[src/rtl/timer_pkg.sv]
// Shared timer definitions: clock-select encodings, divisor table, clock-select
// FSM state encoding and the counter edge-mode constants.
package timer_pkg;

  typedef enum logic [2:0] {
    SEL_STOP    = 3'b000,
    SEL_DIV2    = 3'b001,
    SEL_DIV8    = 3'b010,
    SEL_DIV64   = 3'b011,
    SEL_DIV256  = 3'b100,
    SEL_DIV1024 = 3'b101,
    SEL_EXT     = 3'b110,
    SEL_RSVD    = 3'b111
  } clk_sel_e;

  typedef enum logic [1:0] {
    EDGE_PROHIBITED = 2'b00,
    EDGE_RISING     = 2'b01,
    EDGE_FALLING    = 2'b10,
    EDGE_BOTH       = 2'b11
  } edge_mode_e;

  localparam logic [1:0] ST_STOP   = 2'd0;
  localparam logic [1:0] ST_SWITCH = 2'd1;
  localparam logic [1:0] ST_RUN    = 2'd2;

  // Terminal prescaler count (N-1) for a divided source; 0 for anything else.
  function automatic int unsigned term_count(input logic [2:0] sel);
    case (sel)
      SEL_DIV2:    term_count = 1;
      SEL_DIV8:    term_count = 7;
      SEL_DIV64:   term_count = 63;
      SEL_DIV256:  term_count = 255;
      SEL_DIV1024: term_count = 1023;
      default:     term_count = 0;
    endcase
  endfunction

  // Stop and reserved encodings keep the counter clock parked.
  function automatic logic sel_is_source(input logic [2:0] sel);
    sel_is_source = (sel != SEL_STOP) && (sel != SEL_RSVD);
  endfunction

endpackage

[src/rtl/timer_sync.sv]
// Single-bit multi-flop synchroniser for an asynchronous input pin.
// Ports: clk, rst_n (async active-low), d (async input), q (synchronised).
module timer_sync #(
  parameter int unsigned STAGES = 2
) (
  input  logic clk,
  input  logic rst_n,
  input  logic d,
  output logic q
);

  logic [STAGES-1:0] sync_q;
  logic [STAGES-1:0] sync_d;

  // Shift the pin through the flop chain.
  always_comb begin
    sync_d    = sync_q;
    sync_d[0] = d;
    for (int unsigned i = 1; i < STAGES; i++) begin
      sync_d[i] = sync_q[i-1];
    end
  end

  always_ff @(posedge clk or negedge rst_n) begin
    if (!rst_n) sync_q <= '0;
    else        sync_q <= sync_d;
  end

  assign q = sync_q[STAGES-1];

endmodule

[src/rtl/timer_clock_select.sv]
// Timer clock-source select and prescaler; produces the timer CounterClock.
// Ports: SysClock/SysResetN (async active-low), ClockSelect (source select),
// ExternalClock (async pin), PrescalerClear (sync clear), CounterClock
// (registered counter clock), Running (non-stop source active),
// PrescalerValue (prescaler readback).
module timer_clock_select
  import timer_pkg::*;
#(
  parameter int unsigned PRESCALER_WIDTH = 10,
  parameter int unsigned SYNC_STAGES     = 2
) (
  input  logic                       SysClock,
  input  logic                       SysResetN,
  input  logic [2:0]                 ClockSelect,
  input  logic                       ExternalClock,
  input  logic                       PrescalerClear,
  output logic                       CounterClock,
  output logic                       Running,
  output logic [PRESCALER_WIDTH-1:0] PrescalerValue
);

  localparam int unsigned PW = PRESCALER_WIDTH;

  logic [1:0]    state_q, state_d;
  logic [2:0]    sel_q, sel_d;
  logic [PW-1:0] presc_q, presc_d;
  logic          cclk_q, cclk_d;
  logic          running_q, running_d;
  logic [PW-1:0] term_cnt;
  logic          at_term;
  logic          ext_sync;

  timer_sync #(
    .STAGES(SYNC_STAGES)
  ) u_ext_sync (
    .clk  (SysClock),
    .rst_n(SysResetN),
    .d    (ExternalClock),
    .q    (ext_sync)
  );

  // Next-state and registered-output logic.
  always_comb begin
    state_d   = state_q;
    sel_d     = sel_q;
    presc_d   = presc_q;
    cclk_d    = 1'b0;
    term_cnt  = PW'(term_count(sel_q));
    at_term   = (presc_q == term_cnt);

    case (state_q)
      ST_SWITCH: begin
        // Latch whatever is presented now; a later change re-enters SWITCH.
        sel_d   = ClockSelect;
        presc_d = '0;
        state_d = sel_is_source(ClockSelect) ? ST_RUN : ST_STOP;
      end
      ST_RUN: begin
        if (sel_q == SEL_EXT) begin
          cclk_d  = ext_sync;
          presc_d = '0;
        end else begin
          cclk_d  = at_term && !PrescalerClear;
          presc_d = at_term ? '0 : presc_q + PW'(1);
        end
      end
      ST_STOP: ;
      default: state_d = ST_STOP;
    endcase

    if (PrescalerClear) presc_d = '0;

    // Select change parks the clock low for the SWITCH cycle.
    if ((state_q != ST_SWITCH) && (ClockSelect != sel_q)) begin
      state_d = ST_SWITCH;
      presc_d = '0;
      cclk_d  = 1'b0;
    end

    running_d = (state_d == ST_RUN);
  end

  always_ff @(posedge SysClock or negedge SysResetN) begin
    if (!SysResetN) begin
      state_q   <= ST_STOP;
      sel_q     <= SEL_STOP;
      presc_q   <= '0;
      cclk_q    <= 1'b0;
      running_q <= 1'b0;
    end else begin
      state_q   <= state_d;
      sel_q     <= sel_d;
      presc_q   <= presc_d;
      cclk_q    <= cclk_d;
      running_q <= running_d;
    end
  end

  assign CounterClock   = cclk_q;
  assign Running        = running_q;
  assign PrescalerValue = presc_q;

endmodule
[config.mk]
export PLATFORM = asap7
export DESIGN_NAME = timer_clock_select
export DESIGN_NICKNAME = d
export VERILOG_FILES = /design/src/rtl/timer_pkg.sv /design/src/rtl/timer_sync.sv /design/src/rtl/timer_clock_select.sv
export SDC_FILE = /design/constraint.sdc
export NUM_CORES = 1
export LEC_CHECK = 0
export BUFFER_PORTS_ARGS = -buffer_cell BUFx2_ASAP7_75t_R
export CAP_MARGIN = 20
export CELL_PAD_IN_SITES_DETAIL_PLACEMENT = 0
export CELL_PAD_IN_SITES_GLOBAL_PLACEMENT = 1
export CORE_MARGIN = 2
export CORE_UTILIZATION = 27
export CORNER = WC
export DETAILED_ROUTE_END_ITERATION = 10
export GPL_ROUTABILITY_DRIVEN = 0
export PLACE_DENSITY = 0.62
export SLEW_MARGIN = 40
export SYNTH_ARGS = -nofsm -noshare
export SYNTH_HDL_FRONTEND = slang
export SYNTH_HIERARCHICAL = 1
export SYNTH_MINIMUM_KEEP_SIZE = 0
export SYNTH_SLANG_ARGS = --single-unit
[constraint.sdc]
# times in ps, capacitances in fF
create_clock -name SysClock -period 530 [get_ports SysClock]
set_input_delay 79.5 -clock SysClock [delete_from_list [all_inputs] [get_ports SysClock]]
set_output_delay 79.5 -clock SysClock [all_outputs]
set_load 1 [all_outputs]
[asap7_excerpts/config.mk]
# Excerpt of asap7/config.mk
# A value set with ?= is a default, which the design's own settings replace.
export DONT_USE_CELLS          = *x1p*_ASAP7* *xp*_ASAP7*
export DONT_USE_CELLS          += SDF* ICG*
export IO_PLACER_H             ?= M4
export IO_PLACER_V             ?= M5
export PLACE_DENSITY ?= 0.60
export MIN_ROUTING_LAYER       ?= M2
export MIN_CLK_ROUTING_LAYER   ?= M4
export MAX_ROUTING_LAYER       ?= M7
[asap7_excerpts/tech.lef]
# Excerpt of asap7/lef/asap7_tech_1x_201209.lef
LAYER M1
  TYPE ROUTING ;
  DIRECTION VERTICAL ;
  PITCH 0.036 ;
  WIDTH 0.018 ;
END M1
LAYER M2
  TYPE ROUTING ;
  DIRECTION HORIZONTAL ;
  WIDTH 0.018 ;
  PITCH 0.045 0.036 ;
END M2
LAYER M3
  TYPE ROUTING ;
  DIRECTION VERTICAL ;
  PITCH 0.036 ;
  WIDTH 0.018 ;
END M3
LAYER M4
  TYPE ROUTING ;
  DIRECTION HORIZONTAL ;
  PITCH 0.048 ;
  WIDTH 0.024 ;
END M4
LAYER M5
  TYPE ROUTING ;
  DIRECTION VERTICAL ;
  PITCH 0.048 ;
  WIDTH 0.024 ;
END M5
LAYER M6
  TYPE ROUTING ;
  DIRECTION HORIZONTAL ;
  PITCH 0.064 ;
  WIDTH 0.032 ;
END M6
LAYER M7
  TYPE ROUTING ;
  DIRECTION VERTICAL ;
  PITCH 0.064 ;
  WIDTH 0.032 ;
  TYPE ROUTING ;
  DIRECTION VERTICAL ;
END M7
# Excerpt of asap7/lef/asap7sc7p5t_28_R_1x_220121a.lef
SITE asap7sc7p5t
  CLASS CORE ;
  SIZE 0.054 BY 0.270 ;
END asap7sc7p5t
[asap7_excerpts/setRC.tcl]
# Excerpt of asap7/setRC.tcl
# Resistance in kohm and capacitance in fF, per um of wire. Final timing uses extracted values instead.
set_layer_rc -layer M2 -resistance 4.62311E-02 -capacitance 1.84542E-01
set_layer_rc -layer M3 -resistance 3.63251E-02 -capacitance 1.53955E-01
set_layer_rc -layer M4 -resistance 2.03083E-02 -capacitance 1.89434E-01
set_layer_rc -layer M5 -resistance 1.93005E-02 -capacitance 1.71593E-01
set_layer_rc -layer M6 -resistance 1.18619E-02 -capacitance 1.76146E-01
set_layer_rc -layer M7 -resistance 1.25311E-02 -capacitance 1.47030E-01
set_wire_rc -signal -resistance 3.23151E-02 -capacitance 1.73323E-01
set_wire_rc -clock -resistance 5.13971E-02 -capacitance 1.44549E-01
[asap7_excerpts/cells.lib]
/* Excerpt of the cell library that the flow read, with its values unchanged. Cells: for some kinds
   of gate, the type with the most instances after synthesis of the first run. It also covers part
   of the worst setup path after synthesis of the first run. Delay tables are given for some arcs of
   that path. Where several tables fit an arc's edges, the slowest sets its delay; tables that set
   no delay on this path are left out. The other tables are samples, cut to their first index
   points. All files have the units and conditions of the first. Everything else is left out. */
/* asap7/lib/NLDM/asap7sc7p5t_INVBUF_RVT_SS_nldm_220122.lib.gz */
library (asap7sc7p5t_INVBUF_RVT_SS_nldm_211120) {
  delay_model : table_lookup;
  capacitive_load_unit (1,ff);
  leakage_power_unit : "1pW";
  time_unit : "1ps";
  voltage_unit : "1V";
  input_threshold_pct_fall : 50;
  input_threshold_pct_rise : 50;
  nom_temperature : 100;
  nom_voltage : 0.63;
  output_threshold_pct_fall : 50;
  output_threshold_pct_rise : 50;
  slew_lower_threshold_pct_fall : 10;
  slew_lower_threshold_pct_rise : 10;
  slew_upper_threshold_pct_fall : 90;
  slew_upper_threshold_pct_rise : 90;
  operating_conditions (PVT_0P63V_100C) {
    process : 1;
    temperature : 100;
    voltage : 0.63;
  }
  cell (INVx1_ASAP7_75t_R) {
    area : 0.04374;
    leakage_power () {
      value : 707.158;
    }
    pin (Y) {
      direction : output;
      function : "!A";
    }
    pin (A) {
      direction : input;
      capacitance : 0.578766;
      rise_capacitance : 0.578766;
      fall_capacitance : 0.578112;
    }
  }
}
/* asap7/lib/NLDM/asap7sc7p5t_OA_RVT_SS_nldm_211120.lib.gz */
library (asap7sc7p5t_OA_RVT_SS_nldm_211120) {
  lu_table_template (delay_template_7x7_x1) {
    variable_1 : input_net_transition;
    variable_2 : total_output_net_capacitance;
  }
  cell (OA211x2_ASAP7_75t_R) {
    area : 0.11664;
    pin (Y) {
      direction : output;
      function : "(A1 * B * C) + (A2 * B * C)";
      timing () {
        related_pin : "C";
        timing_sense : positive_unate;
        timing_type : combinational;
        when : "(A1 * !A2 * B)";
        cell_rise (delay_template_7x7_x1) {
          index_1 ("5, 10, 20, 40, 80, 160, 320");
          index_2 ("1.44, 2.88, 5.76, 11.52, 23.04, 46.08, 92.16");
          values ( \
            "39.4241, 45.93, 56.8643, 76.3947, 113.727, 187.629, 335.025", \
            "40.7108, 47.2193, 58.1539, 77.6834, 115.016, 188.924, 336.319", \
            "42.9382, 49.4566, 60.3908, 79.9237, 117.263, 191.17, 338.566", \
            "46.8606, 53.3155, 64.2314, 83.7366, 121.08, 194.944, 342.361", \
            "53.5698, 60.1713, 71.2029, 90.8294, 128.191, 202.114, 349.495", \
            "63.4293, 70.3479, 81.6613, 101.514, 139.044, 212.971, 360.349", \
            "76.1973, 83.6443, 95.3817, 115.532, 153.334, 227.43, 374.982" \
          );
        }
      }
    }
    pin (A1) {
      direction : input;
      capacitance : 0.452518;
      rise_capacitance : 0.450054;
      fall_capacitance : 0.452518;
    }
    pin (A2) {
      direction : input;
      capacitance : 0.481403;
      rise_capacitance : 0.481403;
      fall_capacitance : 0.480953;
    }
    pin (B) {
      direction : input;
      capacitance : 0.364942;
      rise_capacitance : 0.364942;
      fall_capacitance : 0.359935;
    }
    pin (C) {
      direction : input;
      capacitance : 0.375156;
      rise_capacitance : 0.375156;
      fall_capacitance : 0.368269;
    }
  }
}
/* asap7/lib/NLDM/asap7sc7p5t_SEQ_RVT_SS_nldm_220123.lib */
library (asap7sc7p5t_SEQ_RVT_SS_nldm_220123) {
  power_lut_template (passive_power_template_7x1) {
    variable_1 : input_transition_time;
  }
  cell (DFFASRHQNx1_ASAP7_75t_R) {
    area : 0.37908;
    leakage_power () {
      value : 4004.39;
    }
    pin (QN) {
      direction : output;
      function : "IQN";
    }
    pin (CLK) {
      direction : input;
      capacitance : 0.433982;
      rise_capacitance : 0.433982;
      fall_capacitance : 0.433396;
      internal_power () {
        when : "(!D * !RESETN * !SETN * !QN)";
        rise_power (passive_power_template_7x1) {
          index_1 ("5, 10, 20");
          values ( \
            "0.212268, 0.210696, 0.208206" \
          );
        }
      }
    }
    pin (D) {
      direction : input;
      capacitance : 0.527811;
      rise_capacitance : 0.527811;
      fall_capacitance : 0.521693;
    }
    pin (RESETN) {
      direction : input;
      capacitance : 0.704025;
      rise_capacitance : 0.704025;
      fall_capacitance : 0.701066;
    }
    pin (SETN) {
      direction : input;
      capacitance : 1.02641;
      rise_capacitance : 1.02641;
      fall_capacitance : 1.0259;
    }
    ff (IQN,IQNN) {
      clear : "!SETN";
      clocked_on : "CLK";
      next_state : "!D";
      preset : "!RESETN";
    }
  }
}
/* asap7/lib/NLDM/asap7sc7p5t_SIMPLE_RVT_SS_nldm_211120.lib.gz */
library (asap7sc7p5t_SIMPLE_RVT_SS_nldm_211120) {
  lu_table_template (delay_template_7x7_x1) {
    variable_1 : input_net_transition;
    variable_2 : total_output_net_capacitance;
  }
  power_lut_template (power_template_7x7_x1) {
    variable_1 : input_transition_time;
    variable_2 : total_output_net_capacitance;
  }
  cell (AND3x1_ASAP7_75t_R) {
    area : 0.08748;
    leakage_power () {
      value : 1507.8;
    }
    pin (Y) {
      direction : output;
      function : "(A * B * C)";
      internal_power () {
        related_pin : "C";
        rise_power (power_template_7x7_x1) {
          index_1 ("5, 10");
          index_2 ("0.72, 1.44, 2.88");
          values ( \
            "0.080771, 0.0837725, 0.0868587", \
            "0.0788434, 0.0817782, 0.0848613" \
          );
        }
      }
    }
    pin (A) {
      direction : input;
      capacitance : 0.548668;
      rise_capacitance : 0.547046;
      fall_capacitance : 0.548668;
    }
    pin (B) {
      direction : input;
      capacitance : 0.511133;
      rise_capacitance : 0.511133;
      fall_capacitance : 0.501984;
    }
    pin (C) {
      direction : input;
      capacitance : 0.510343;
      rise_capacitance : 0.510343;
      fall_capacitance : 0.499426;
    }
  }
  cell (NAND2x1_ASAP7_75t_R) {
    area : 0.08748;
    pin (Y) {
      direction : output;
      function : "(!A) + (!B)";
      timing () {
        related_pin : "B";
        timing_sense : negative_unate;
        timing_type : combinational;
        cell_rise (delay_template_7x7_x1) {
          index_1 ("5, 10, 20, 40, 80, 160, 320");
          index_2 ("0.72, 1.44, 2.88, 5.76, 11.52, 23.04, 46.08");
          values ( \
            "12.3744, 17.2705, 26.6898, 45.2205, 82.0822, 155.694, 302.851", \
            "13.9611, 18.9133, 28.3629, 46.9443, 83.8282, 157.491, 304.64", \
            "17.548, 22.3197, 31.8669, 50.5575, 87.4359, 161.049, 308.168", \
            "23.1055, 29.3877, 39.2225, 57.8283, 94.6082, 168.332, 315.63", \
            "30.7731, 39.3122, 52.6255, 72.7843, 109.539, 182.741, 330.503", \
            "41.2719, 53.0757, 71.5333, 99.1841, 140.36, 213.306, 360.3", \
            "56.4957, 71.9807, 96.7436, 134.789, 192.036, 275.345, 422.132" \
          );
        }
      }
    }
    pin (A) {
      direction : input;
      capacitance : 0.924899;
      rise_capacitance : 0.924899;
      fall_capacitance : 0.89242;
    }
    pin (B) {
      direction : input;
      capacitance : 0.924444;
      rise_capacitance : 0.924352;
      fall_capacitance : 0.924444;
    }
  }
  cell (NOR2x1_ASAP7_75t_R) {
    area : 0.08748;
    leakage_power () {
      value : 1352.53;
    }
    pin (Y) {
      direction : output;
      function : "(!A * !B)";
    }
    pin (A) {
      direction : input;
      capacitance : 0.940205;
      rise_capacitance : 0.913092;
      fall_capacitance : 0.940205;
    }
    pin (B) {
      direction : input;
      capacitance : 0.955654;
      rise_capacitance : 0.955654;
      fall_capacitance : 0.953931;
    }
  }
}
---- The excerpt's cells in the synthesized netlist of the first run ----
instances and area
  library cell                   number  area of all instances (um^2)
  DFFASRHQNx1                    18      6.823
  INVx1                          17      0.744
  AND3x1                         12      1.050
  NOR2x1                         9       0.787
  NAND2x1                        7       0.612
  OA211x2                        1       0.117
  types not in the excerpt (19)  58      6.546
  all cells                      122     16.680

---- Slew, load and delay along the worst setup path after synthesis of the first run ----
Ideal clock, no wire load.
launch
  path kind ............................... flip-flop to flip-flop
  launch clock arrival .................... 0.0 ps
arcs
  library cell  pins       transitions   input transition (ps)  output load (fF)  cell delay (ps)  output arrival (ps)
  DFFASRHQNx1   CLK to QN  rise to fall  0.0                    1.12              83.7             83.7
  BUFx6f        A to Y     fall to fall  40.5                   5.87              39.3             123.0
  XOR2x1        A to Y     fall to fall  17.8                   1.34              40.6             163.6
  AND5x2        D to Y     fall to fall  21.8                   5.61              57.4             221.0
  OR2x2         B to Y     fall to fall  37.0                   2.71              48.7             269.7
  OR3x1         C to Y     fall to fall  24.1                   1.47              52.8             322.4
  NAND2x1       B to Y     fall to rise  27.3                   0.38              17.0             339.5
  OA211x2       C to Y     rise to rise  26.1                   1.12              42.7             382.2
  BUFx6f        A to Y     rise to rise  21.0                   0.53              23.4             405.5
end of the path
  data arrival time ....................... 405.5 ps
  data required time ...................... 497.5 ps
  setup slack ............................. 92.0 ps

==> results_dict.tcl, run 1 <==
set metrics [dict create \
    outcome "completed" \
    syn_avg_cell_area_um2 0.137 \
    end_kind "register" \
    syn_area_um2 16.7 \
    path_clk_slew_ps 48 \
    routed-wl-m4_um 18 \
    wl_per_cell_um 1.47 \
    synth_cells 122 \
    grt_remaining_overflow 0 \
    clock_skew_ps 5.82 \
    drt_pass1_iterations 2 \
    fin_util_pct 34.3 \
    start_util_pct 28.4 \
    wirelength_m2_um 128 \
    clock_sinks 18 \
    cp_data_required_time_ps 571 \
    grt_usage_pct 2.82 \
    regToRegStartpoint "sel_q[2]" \
    grt_start_max_net_pins 19 \
    insertion_delay_ps 66 \
    antenna_cells 0 \
    r2r_setup_slack_ps 58 \
    postRouteWirelength_um 315 \
    grt_setup_unrepaired "no" \
    hold_viol_final 0 \
    max_slew_margin_pct 60.5 \
    setup_tns_ps 0 \
    yosysWarningCount 33 \
    power_density_mw_per_mm2 5300 \
    num_rows 28 \
    drt_iter0_drc 13 \
    grt_pass1_wl_um 498 \
    tightestPinTransition_ps 126 \
    root_buffer "BUFx2" \
    m3_length_um 150 \
    dp_hpwl_um 256 \
    cp_max_fo 8 \
    route.vias.total 1143 \
    layout-drive-gt1-share_pct 30.4 \
    worstHoldPathType "input pin to async pin" \
    dpl_worst_slack_ps 61.6 \
    cts-resized-gates 0 \
    period_share_pct 89.0 \
    pin_count 19 \
    die_w_um 11.9 \
    maxCapViolCount 0 \
    portBuffers 18 \
    multi_input_area_um2 8.30 \
    numCtsBuffers 3 \
    drc_errors 0 \
    seq_area_um2 6.82 \
    ys_types 25 \
    setup_violations 0 \
    crit_type "register to register" \
    nNetsFinal 167 \
    clock_path_buffers 2 \
    core_um2 58.8 \
    cts_tree "built" \
    maxSlewViolCount 0 \
    ir_worst_vdd_mv 0.904 \
    startpoint_type "register" \
    timing.fmax_ghz 2.12 \
    cts_max_level 1 \
    reg2reg_to "PrescalerValue[6]" \
    die_area_um2 141 \
    worst_ep_arrival_time_ps 513 \
    drt.antenna.violating_nets 0 \
    grt_pass1_vias 1059 \
    finalWorstSetupSlack_ps 58.1 \
    total_power_w 0.000107 \
    area_growth_pct 21.0 \
    ys_seq_area_share_pct 40.9 \
    leakagePower_nw 205 \
    reg2reg_depth 6 \
    fin_crit_ps 472 \
    ys_ff_latch 18 \
    num-fill-cells 309 \
    die_height_um 11.9 \
    vias_per_cell 5.34 \
]
## area by class of cell
type                       count  share of cell area [%]
clock buffer                   3                    1.08
inverter                      19                    4.41
multi-input combinational     79                    41.1
sequential                    18                    33.8
tap                           56                    8.09
tie                           18                    3.90
timing repair buffer          21                    7.59
## cells in the mapped netlist (all sizes together)
| cell type | number | area, um^2 |
|---|---|---|
| AO21 | 7 | 0.612 |
| AOI22 | 1 | 0.146 |
| OR3 | 6 | 0.525 |
| AO221 | 1 | 0.146 |
| XNOR2 | 6 | 0.962 |
| AOI21 | 1 | 0.117 |
| AO32 | 1 | 0.117 |
| NAND2 | 7 | 0.612 |
| XOR2 | 3 | 0.525 |
| OR2 | 3 | 0.262 |
| NOR2 | 9 | 0.787 |
| OAI21 | 4 | 0.467 |
| OR4 | 3 | 0.306 |
| AND3 | 12 | 1.05 |
| AND4 | 1 | 0.102 |
| INV | 19 | 0.889 |
| TIEHI | 2 | 0.0875 |
| BUF | 4 | 0.583 |
| OR5 | 1 | 0.117 |
| AND2 | 6 | 0.525 |
| DFFASRHQN | 18 | 6.82 |
| AND5 | 1 | 0.292 |
| OA21 | 5 | 0.510 |
| OA211 | 1 | 0.117 |
## where the power goes
part           internal (W)  switching [W]
Sequential        0.0000293     0.00000758
Combinational     0.0000279      0.0000278
Clock            0.00000459     0.00000947
## how the worst max path moves through the flow
stage,start,endpoint,slack (ps),cells past startpoint
finish,sel_q[2],PrescalerValue[6],58,6
floorplan,sel_q[0],PrescalerValue[5],92,8
global route,sel_q[2],PrescalerValue[6],41,6
CTS,sel_q[2],PrescalerValue[6],57,6
global placement,sel_q[2],PrescalerValue[1],73,6
detailed placement,sel_q[2],PrescalerValue[6],62,6
## metal layers
metal / vias up / part of all wire (%) / global-route usage, %
M1: 451 / - / -
M2: 633 / 41 / 6.24
M3: 44 / 48 / 5.37
M4: 15 / 5.7 / 0.549
M5: 0 / 5.4 / 1.63
M6: 0 / 0 / 0
M7: - / 0 / 0
## cells in the final DEF, fill, tap and decap left out, types with 2 or more instances in the layout
cell type / netlist / layout
XOR2x1: 3 / 3
AO21x1: 7 / 7
AND2x2: 6 / 6
DFFASRHQNx1: 18 / 18
OR2x2: 3 / 3
NAND2x1: 7 / 7
OAI21x1: 4 / 4
OR4x1: 3 / 3
BUFx2: 0 / 24
TIEHIx1: 2 / 18
OA21x2: 5 / 5
INVx1: 17 / 17
AND3x1: 12 / 12
XNOR2x2: 6 / 6
OR3x1: 6 / 6
NOR2x1: 9 / 9
INVx3: 2 / 2
## through the flow
| step | hold slack (ps) | cell area (um^2) | std cells |
|---|---|---|---|
| floorplan | 51.3 | 17.4 | 138 |
| global placement | 76.6 | 19.9 | 210 |
| detailed placement | 76.2 | 19.9 | 210 |
| CTS | 3.79 | 20.1 | 213 |
| global route | 20.0 | 20.2 | 214 |
| finish | 20.9 | 20.2 | 214 |
## worst max-delay path, cell delays in order (launching register included)
cell	delay, ps
DFFASRHQNx1	141
XOR2x1	57
AND3x1	51
AND3x1	48
AO21x1	53
OA21x2	53
AND3x1	41
## what timing repair did
| action | CTS | global route |
|---|---|---|
| hold buffers | 0 | 1 |
| endpoints found under the hold margin | 0 | 1 |
| setup buffers | 0 | 0 |
## cell families (layout without fill, tap and decap cells)
| family | Yosys count | after routing | synth area share, % |
|---|---|---|---|
| compound gates | 21 | 21 | 13.4 |
| xor+xnor | 9 | 9 | 8.92 |
| buf+inv | 23 | 43 | 8.83 |
| flops | 18 | 18 | 40.9 |
| other cells | 2 | 18 | 0.524 |
| simple gates | 49 | 49 | 27.4 |
## state kept, by name, indices dropped and copies added (netlist names)
name / flops
state_q: 1
u_ext_sync/sync_q: 2
Running: 1
sel_q: 3
CounterClock: 1
PrescalerValue: 10
Note: power is estimated with default switching activity, not from simulation.
==> run 2: changes to the inputs <==
--- a/config.mk
+++ b/config.mk
@@ -7,14 +7,12 @@
 export LEC_CHECK = 0
 export BUFFER_PORTS_ARGS = -buffer_cell BUFx2_ASAP7_75t_R
 export CAP_MARGIN = 20
-export CELL_PAD_IN_SITES_DETAIL_PLACEMENT = 0
-export CELL_PAD_IN_SITES_GLOBAL_PLACEMENT = 1
 export CORE_MARGIN = 2
 export CORE_UTILIZATION = 27
 export CORNER = WC
 export DETAILED_ROUTE_END_ITERATION = 10
 export GPL_ROUTABILITY_DRIVEN = 0
-export PLACE_DENSITY = 0.62
+export PLACE_DENSITY = 0.54
 export SLEW_MARGIN = 40
 export SYNTH_ARGS = -nofsm -noshare
 export SYNTH_HDL_FRONTEND = slang
==> run 2 against run 1 <==
- utilization up 0.30 points
- count of clock-buffer cells in the layout increased by 1
- clock power grew 36%
- worst setup slack better by 5.1 ps
- routed wire length is 0.63% higher
- combinational power down 0.9%
- via count is 1.0% higher
- register-to-register slack improved by 5 ps
- critical path depth unchanged
- die area stayed put
- global-route usage about the same
- sequential share of layout area down 0.29 points
- highest routed layer unchanged
==> results_dict.tcl, run 2 (synthesized netlist as in run 1, its figures left out) <==
set metrics [dict create \
    area_growth_pct 22.0 \
    pwr-share-clk_pct 17.2 \
    drc_errors 0 \
    crit_slowest_cell "DFFASRHQNx1" \
    seq_power_share_pct 33.2 \
    route.vias.total 1155 \
    cp_data_required_time_ps 573 \
    maxSlewViolCount 0 \
    antenna_cells 0 \
    clock_skew_ps 7.02 \
    crit_type "register to register" \
    setup_tns_ps 0 \
    grt_pass1_vias 1062 \
    largest_reg_flops 10 \
    num-fill-cells 311 \
    end_kind "register" \
    worstHoldPathType "input pin to async pin" \
    power_density_mw_per_mm2 5480 \
    crit_top_cell "AND3x1" \
    combPwrFrac_pct 49.6 \
    fin_util_pct 34.6 \
    startpoint_type "register" \
    leakagePower_nw 208 \
    cts_max_level 1 \
    wl_per_cell_um 1.47 \
    nNetsFinal 167 \
    swShare_pct 40.0 \
    core_um2 58.8 \
    postRouteWirelength_um 317 \
    cp_slowest_stage_delay_ps 142 \
    multi_input_area_um2 8.30 \
    placed_cell_area_um2 19.9 \
    vias_per_cell 5.37 \
    p_int_w 0.0000668 \
    whs_ps 18.2 \
    drt_iter0_drc 48 \
    grt_remaining_overflow 0 \
    numCtsBuffers 3 \
    start_util_pct 28.4 \
    max_slew_margin_pct 61.7 \
    outcome "completed" \
    seq_area_um2 6.82 \
    num_rows 28 \
    worst_ep_arrival_time_ps 510 \
    setup_violations 0 \
    grt_setup_unrepaired "no" \
    fin_crit_ps 467 \
    layout-drive-gt1-share_pct 30.8 \
    postCtsHoldBufs 0 \
    grt_pass1_wl_um 513 \
    grt_start_max_net_pins 19 \
    maxCapViolCount 0 \
    die_w_um 11.9 \
    dp_hpwl_um 259 \
    period_share_pct 88.1 \
    crit_chain "XOR2x1 > AND3x1 > AND3x1 > AO21x1 > OA21x2 > AND3x1" \
    final_area_um2 20.4 \
    cts_tree "built" \
    final_cell_mix "BUFx2 (24), DFFASRHQNx1 (18), TIEHIx1 (18)" \
    drt_pass1_iterations 2 \
    tightestPinTransition_ps 123 \
    die_height_um 11.9 \
    path_clk_slew_ps 50 \
    cts-resized-gates 0 \
    ir_worst_vdd_mv 1.35 \
    insertion_delay_ps 68 \
    drt.antenna.violating_nets 0 \
    portBuffers 18 \
    layout_commonest_cell "BUFx2" \
    grt_usage_pct 2.86 \
    cp_max_fo 8 \
    hold_viol_final 0 \
    clock_sinks 18 \
    switching_power_w 0.0000446 \
    root_buffer "BUFx2" \
    timing.fmax_ghz 2.14 \
    die_area_um2 141 \
    pin_count 19 \
    clock_path_buffers 2 \
    cts_setup_buffers 0 \
]
[run 2: cell types whose count changed in the layout (fill, tap and decap cells not counted), sizes merged]
cell,delta
BUF,+1
[run 2: path summary, 6_finish.rpt]
path,startpoint,end,slack (ps),depth (start not counted)
hold reg to reg,u_ext_sync/sync_q[0],u_ext_sync/sync_q[1],75,1
hold / removal,SysResetN,PrescalerValue[6],18,1
setup reg to reg,sel_q[2],PrescalerValue[6],63,6
min in group SysClock,ExternalClock,u_ext_sync/sync_q[0],33,2
max in group asynchronous,SysResetN,sel_q[0],477,1
setup / recovery,sel_q[2],PrescalerValue[6],63,6
[run 2: metal layers]
layer  part of all wire (%)  global-route usage (%)  routed length (um)
M7                        0                       0                   0
M6                        0                       0                   0
M5                      1.6                   0.594                   5
M4                      9.1                    1.76                  29
M3                       46                    5.10                 147
M2                       43                    6.55                 135
[run 2: through the flow]
stage,setup slack (ps),cells,power (W)
finish,63.2,215,0.000112
global route,41.8,215,0.000117
CTS,59.4,214,0.000112
detailed placement,62.6,210,0.0000933
global placement,73.5,210,0.0000930
floorplan,92.0,138,0.0000909
[run 2: critical path, delay by kind of cell, from the launching register on]
| kind | cells | cell delay, ps |
|---|---|---|
| simple gates | 3 | 138 |
| compound gates | 2 | 105 |
| flops | 1 | 142 |
| xor+xnor | 1 | 57 |
[run 2: area by class of cell]
class | instances | share of cell area [%]
Timing Repair Buffer | 21 | 7.52
Tie cell | 18 | 3.87
Inverter | 19 | 4.37
Multi-Input combinational cell | 79 | 40.8
Clock buffer | 4 | 1.93
Sequential cell | 18 | 33.5
Tap cell | 56 | 8.02
[run 2: power by group through the flow]
stage,Sequential (W),Clock [W],Combinational (W)
6_report,0.0000370,0.0000192,0.0000554
4_1_cts,0.0000372,0.0000195,0.0000557
3_3_place_gp,0.0000375,0,0.0000555
5_1_grt,0.0000377,0.0000205,0.0000590
2_1_floorplan,0.0000334,0,0.0000574
3_5_place_dp,0.0000379,0,0.0000554
==> run 3: changes to the inputs <==
--- a/config.mk
+++ b/config.mk
@@ -5,6 +5,7 @@
 export SDC_FILE = /design/constraint.sdc
 export NUM_CORES = 1
 export LEC_CHECK = 0
+export ABC_AREA = 1
 export BUFFER_PORTS_ARGS = -buffer_cell BUFx2_ASAP7_75t_R
 export CAP_MARGIN = 20
 export CORE_MARGIN = 2
@@ -12,7 +13,7 @@
 export CORNER = WC
 export DETAILED_ROUTE_END_ITERATION = 10
 export GPL_ROUTABILITY_DRIVEN = 0
-export PLACE_DENSITY = 0.54
+export PLACE_DENSITY = 0.53
 export SLEW_MARGIN = 40
 export SYNTH_ARGS = -nofsm -noshare
 export SYNTH_HDL_FRONTEND = slang
==> run 3 against run 2 <==
- worst setup slack improved by 21 ps
- register-to-register slack better by 21 ps
- flip-flop and latch count stayed put
- final area up 14%
- synthesized area rose by 17%
- synthesized cell count up 20%
- global-route usage hardly changed
- routed wire length up 5.0%
- via count rose by 2.3%
==> results_dict.tcl, run 3 <==
set metrics [dict create \
    ys_types 26 \
    cp_max_fo 10 \
    hold_viol_final 0 \
    cts_tree "built" \
    end_kind "register" \
    cts_setup_buffers 0 \
    regToRegStartpoint "sel_q[1]" \
    layout-drive-gt1-share_pct 25.6 \
    drt_iter0_drc 29 \
    largest_reg_flops 10 \
    antenna_cells 0 \
    placed_cell_area_um2 22.7 \
    route.vias.total 1182 \
    ys.flop_type "DFFASRHQNx1" \
    die_height_um 12.5 \
    grt_pass1_vias 1132 \
    syn_area_um2 19.5 \
    core_um2 68.2 \
    final_area_um2 23.2 \
    worst_ep_arrival_time_ps 484 \
    grt_use_m4_pct 1.30 \
    root_buffer "BUFx2" \
    dp_cells 235 \
    worstHoldPathType "input pin to async pin" \
    grtUsagem2_pct 6.91 \
    top_usage_layer "M2" \
    synth_cells 146 \
    power_density_mw_per_mm2 5140 \
    maxSlewViolCount 0 \
    period_share_pct 84.1 \
    grt_setup_unrepaired "no" \
    ir_worst_vdd_mv 1.36 \
    reg2reg_depth 6 \
    crit_type "register to register" \
    ys_async_sr_fraction_pct 100 \
    max_slew_margin_pct 47.4 \
    pin_count 19 \
    drc_errors 0 \
    num_rows 30 \
    num-fill-cells 361 \
    cp_data_required_time_ps 569 \
    drt.antenna.violating_nets 0 \
    grt_pass1_wl_um 556 \
    ys_ff_latch 18 \
    clock_skew_ps 6.71 \
    ys_seq_area_share_pct 35.1 \
    leakagePower_nw 229 \
    fin_crit_ps 446 \
    dp_hpwl_um 265 \
    area_growth_pct 19.1 \
    portBuffers 18 \
    fin_util_pct 34.0 \
    clock_sinks 18 \
    synth_top_area_share_pct 35.1 \
    maxCapViolCount 0 \
    layout_commonest_cell "INVx1" \
    vias_per_cell 4.93 \
    grt_use_m3_pct 4.97 \
    start_util_pct 28.5 \
    yosysWarningCount 33 \
    r2r_setup_slack_ps 84 \
    total_power_w 0.000119 \
    path_clk_slew_ps 53 \
    grt_usage_pct 2.85 \
    ys_top_cells_by_area "DFFASRHQNx1 (35%), NAND2x1 (10%), OAI21x1 (9.0%)" \
    clock_path_buffers 2 \
    die_area_um2 156 \
    postRouteWirelength_um 333 \
    outcome "completed" \
    cts_max_level 1 \
    die_w_um 12.5 \
    multi_input_area_um2 10.5 \
    yosysMostFrequentCell "INVx1" \
    wl_per_cell_um 1.39 \
    numCtsBuffers 3 \
    drt_pass1_iterations 2 \
    startpoint_type "register" \
    final_cell_mix "INVx1 (24), NAND2x1 (23), BUFx2 (22)" \
    timing.fmax_ghz 2.24 \
    synth_commonest_cells "INVx1 (24), NAND2x1 (23), DFFASRHQNx1 (18), OAI21x1 (15), NOR2x1 (11)" \
    grt_start_max_net_pins 19 \
    synth_top_area_cell "DFFASRHQNx1" \
    grt_remaining_overflow 0 \
    insertion_delay_ps 69 \
    tightestPinTransition_ps 168 \
    syn_avg_cell_area_um2 0.133 \
    final_cells 240 \
    setup_violations 0 \
    reg2reg_to "PrescalerValue[4]" \
    setup_tns_ps 0 \
    seq_area_um2 6.82 \
    nNetsFinal 188 \
]
run 3: cell types whose count changed after synthesis, sizes merged, moves of 4 or more:
cell	change
OAI21	+11
XOR2	+9
OA21	-5
NAND2	+17
OR3	-4
INV	+12
AND3	-10
XNOR2	-4
NAND3	+6
NOR2	+4
run 3: cell type report:
cell class / instances / area share (%)
clock buffers: 4 / 1.70
inverters: 31 / 6.48
multi-input cells: 90 / 45.5
flip-flops and latches: 18 / 29.4
well taps: 60 / 7.55
tie cells: 18 / 3.40
repair buffers: 19 / 5.97
run 3: cells by family (layout without fill, tap and decap cells):
family / after synthesis / count (layout) / share of synthesized area (%)
AOI/OAI and AO/OA: 23 / 23 / 13.2
xor gates and xnor gates: 14 / 14 / 11.9
buffers and inverters: 36 / 54 / 10.3
DFF: 18 / 18 / 35.1
other: 2 / 18 / 0.449
and+or+nand+nor: 53 / 53 / 29.1
run 3: worst max-delay path by stage:
stage,depth (start not counted),slack [ps],end,startpoint
after detailed placement,6,82,PrescalerValue[3],sel_q[1]
final,6,84,PrescalerValue[4],sel_q[1]
after floorplan,6,155,PrescalerValue[2],Running
after global routing,6,61,PrescalerValue[7],sel_q[1]
after global placement,6,85,PrescalerValue[0],sel_q[1]
after CTS,6,78,PrescalerValue[8],sel_q[1]
run 3: repair_timing:
action                                 in CTS  in global routing
gates resized for setup                     0                  0
setup endpoints to repair                   0                  0
hold buffers                                0                  1
endpoints found under the hold margin       0                  1
run 3: report_power, final:
part / internal [W] / total (W) / switching [W]
clock network: 0.00000951 / 0.0000198 / 0.0000103
registers: 0.0000283 / 0.0000374 / 0.00000898
logic: 0.0000250 / 0.0000619 / 0.0000367
total: 0.0000628 / 0.000119 / 0.0000560
run 3: layer usage:
layer / wire length, um / up-vias
M6: 0 / 0
M5: 10 / 0
M2: 157 / 663
M3: 143 / 30
M1: - / 478
M4: 22 / 11
M7: 0 / -
run 3: critical path: stages, from the launching register on:
cell	delay, ps
DFFASRHQNx1	156
XOR2x1	73
NAND2x1	35
OAI21x1	25
NAND3x1	29
OAI21x1	64
OAI21x1	30
run 3: stage by stage:
| step | hold slack (ps) | setup slack, ps |
|---|---|---|
| after floorplan | 51.3 | 155 |
| after global placement | 76.5 | 85.3 |
| after detailed placement | 80.0 | 82.4 |
| after CTS | 2.45 | 78.2 |
| after global routing | 18.9 | 60.7 |
| final | 17.5 | 84.3 |
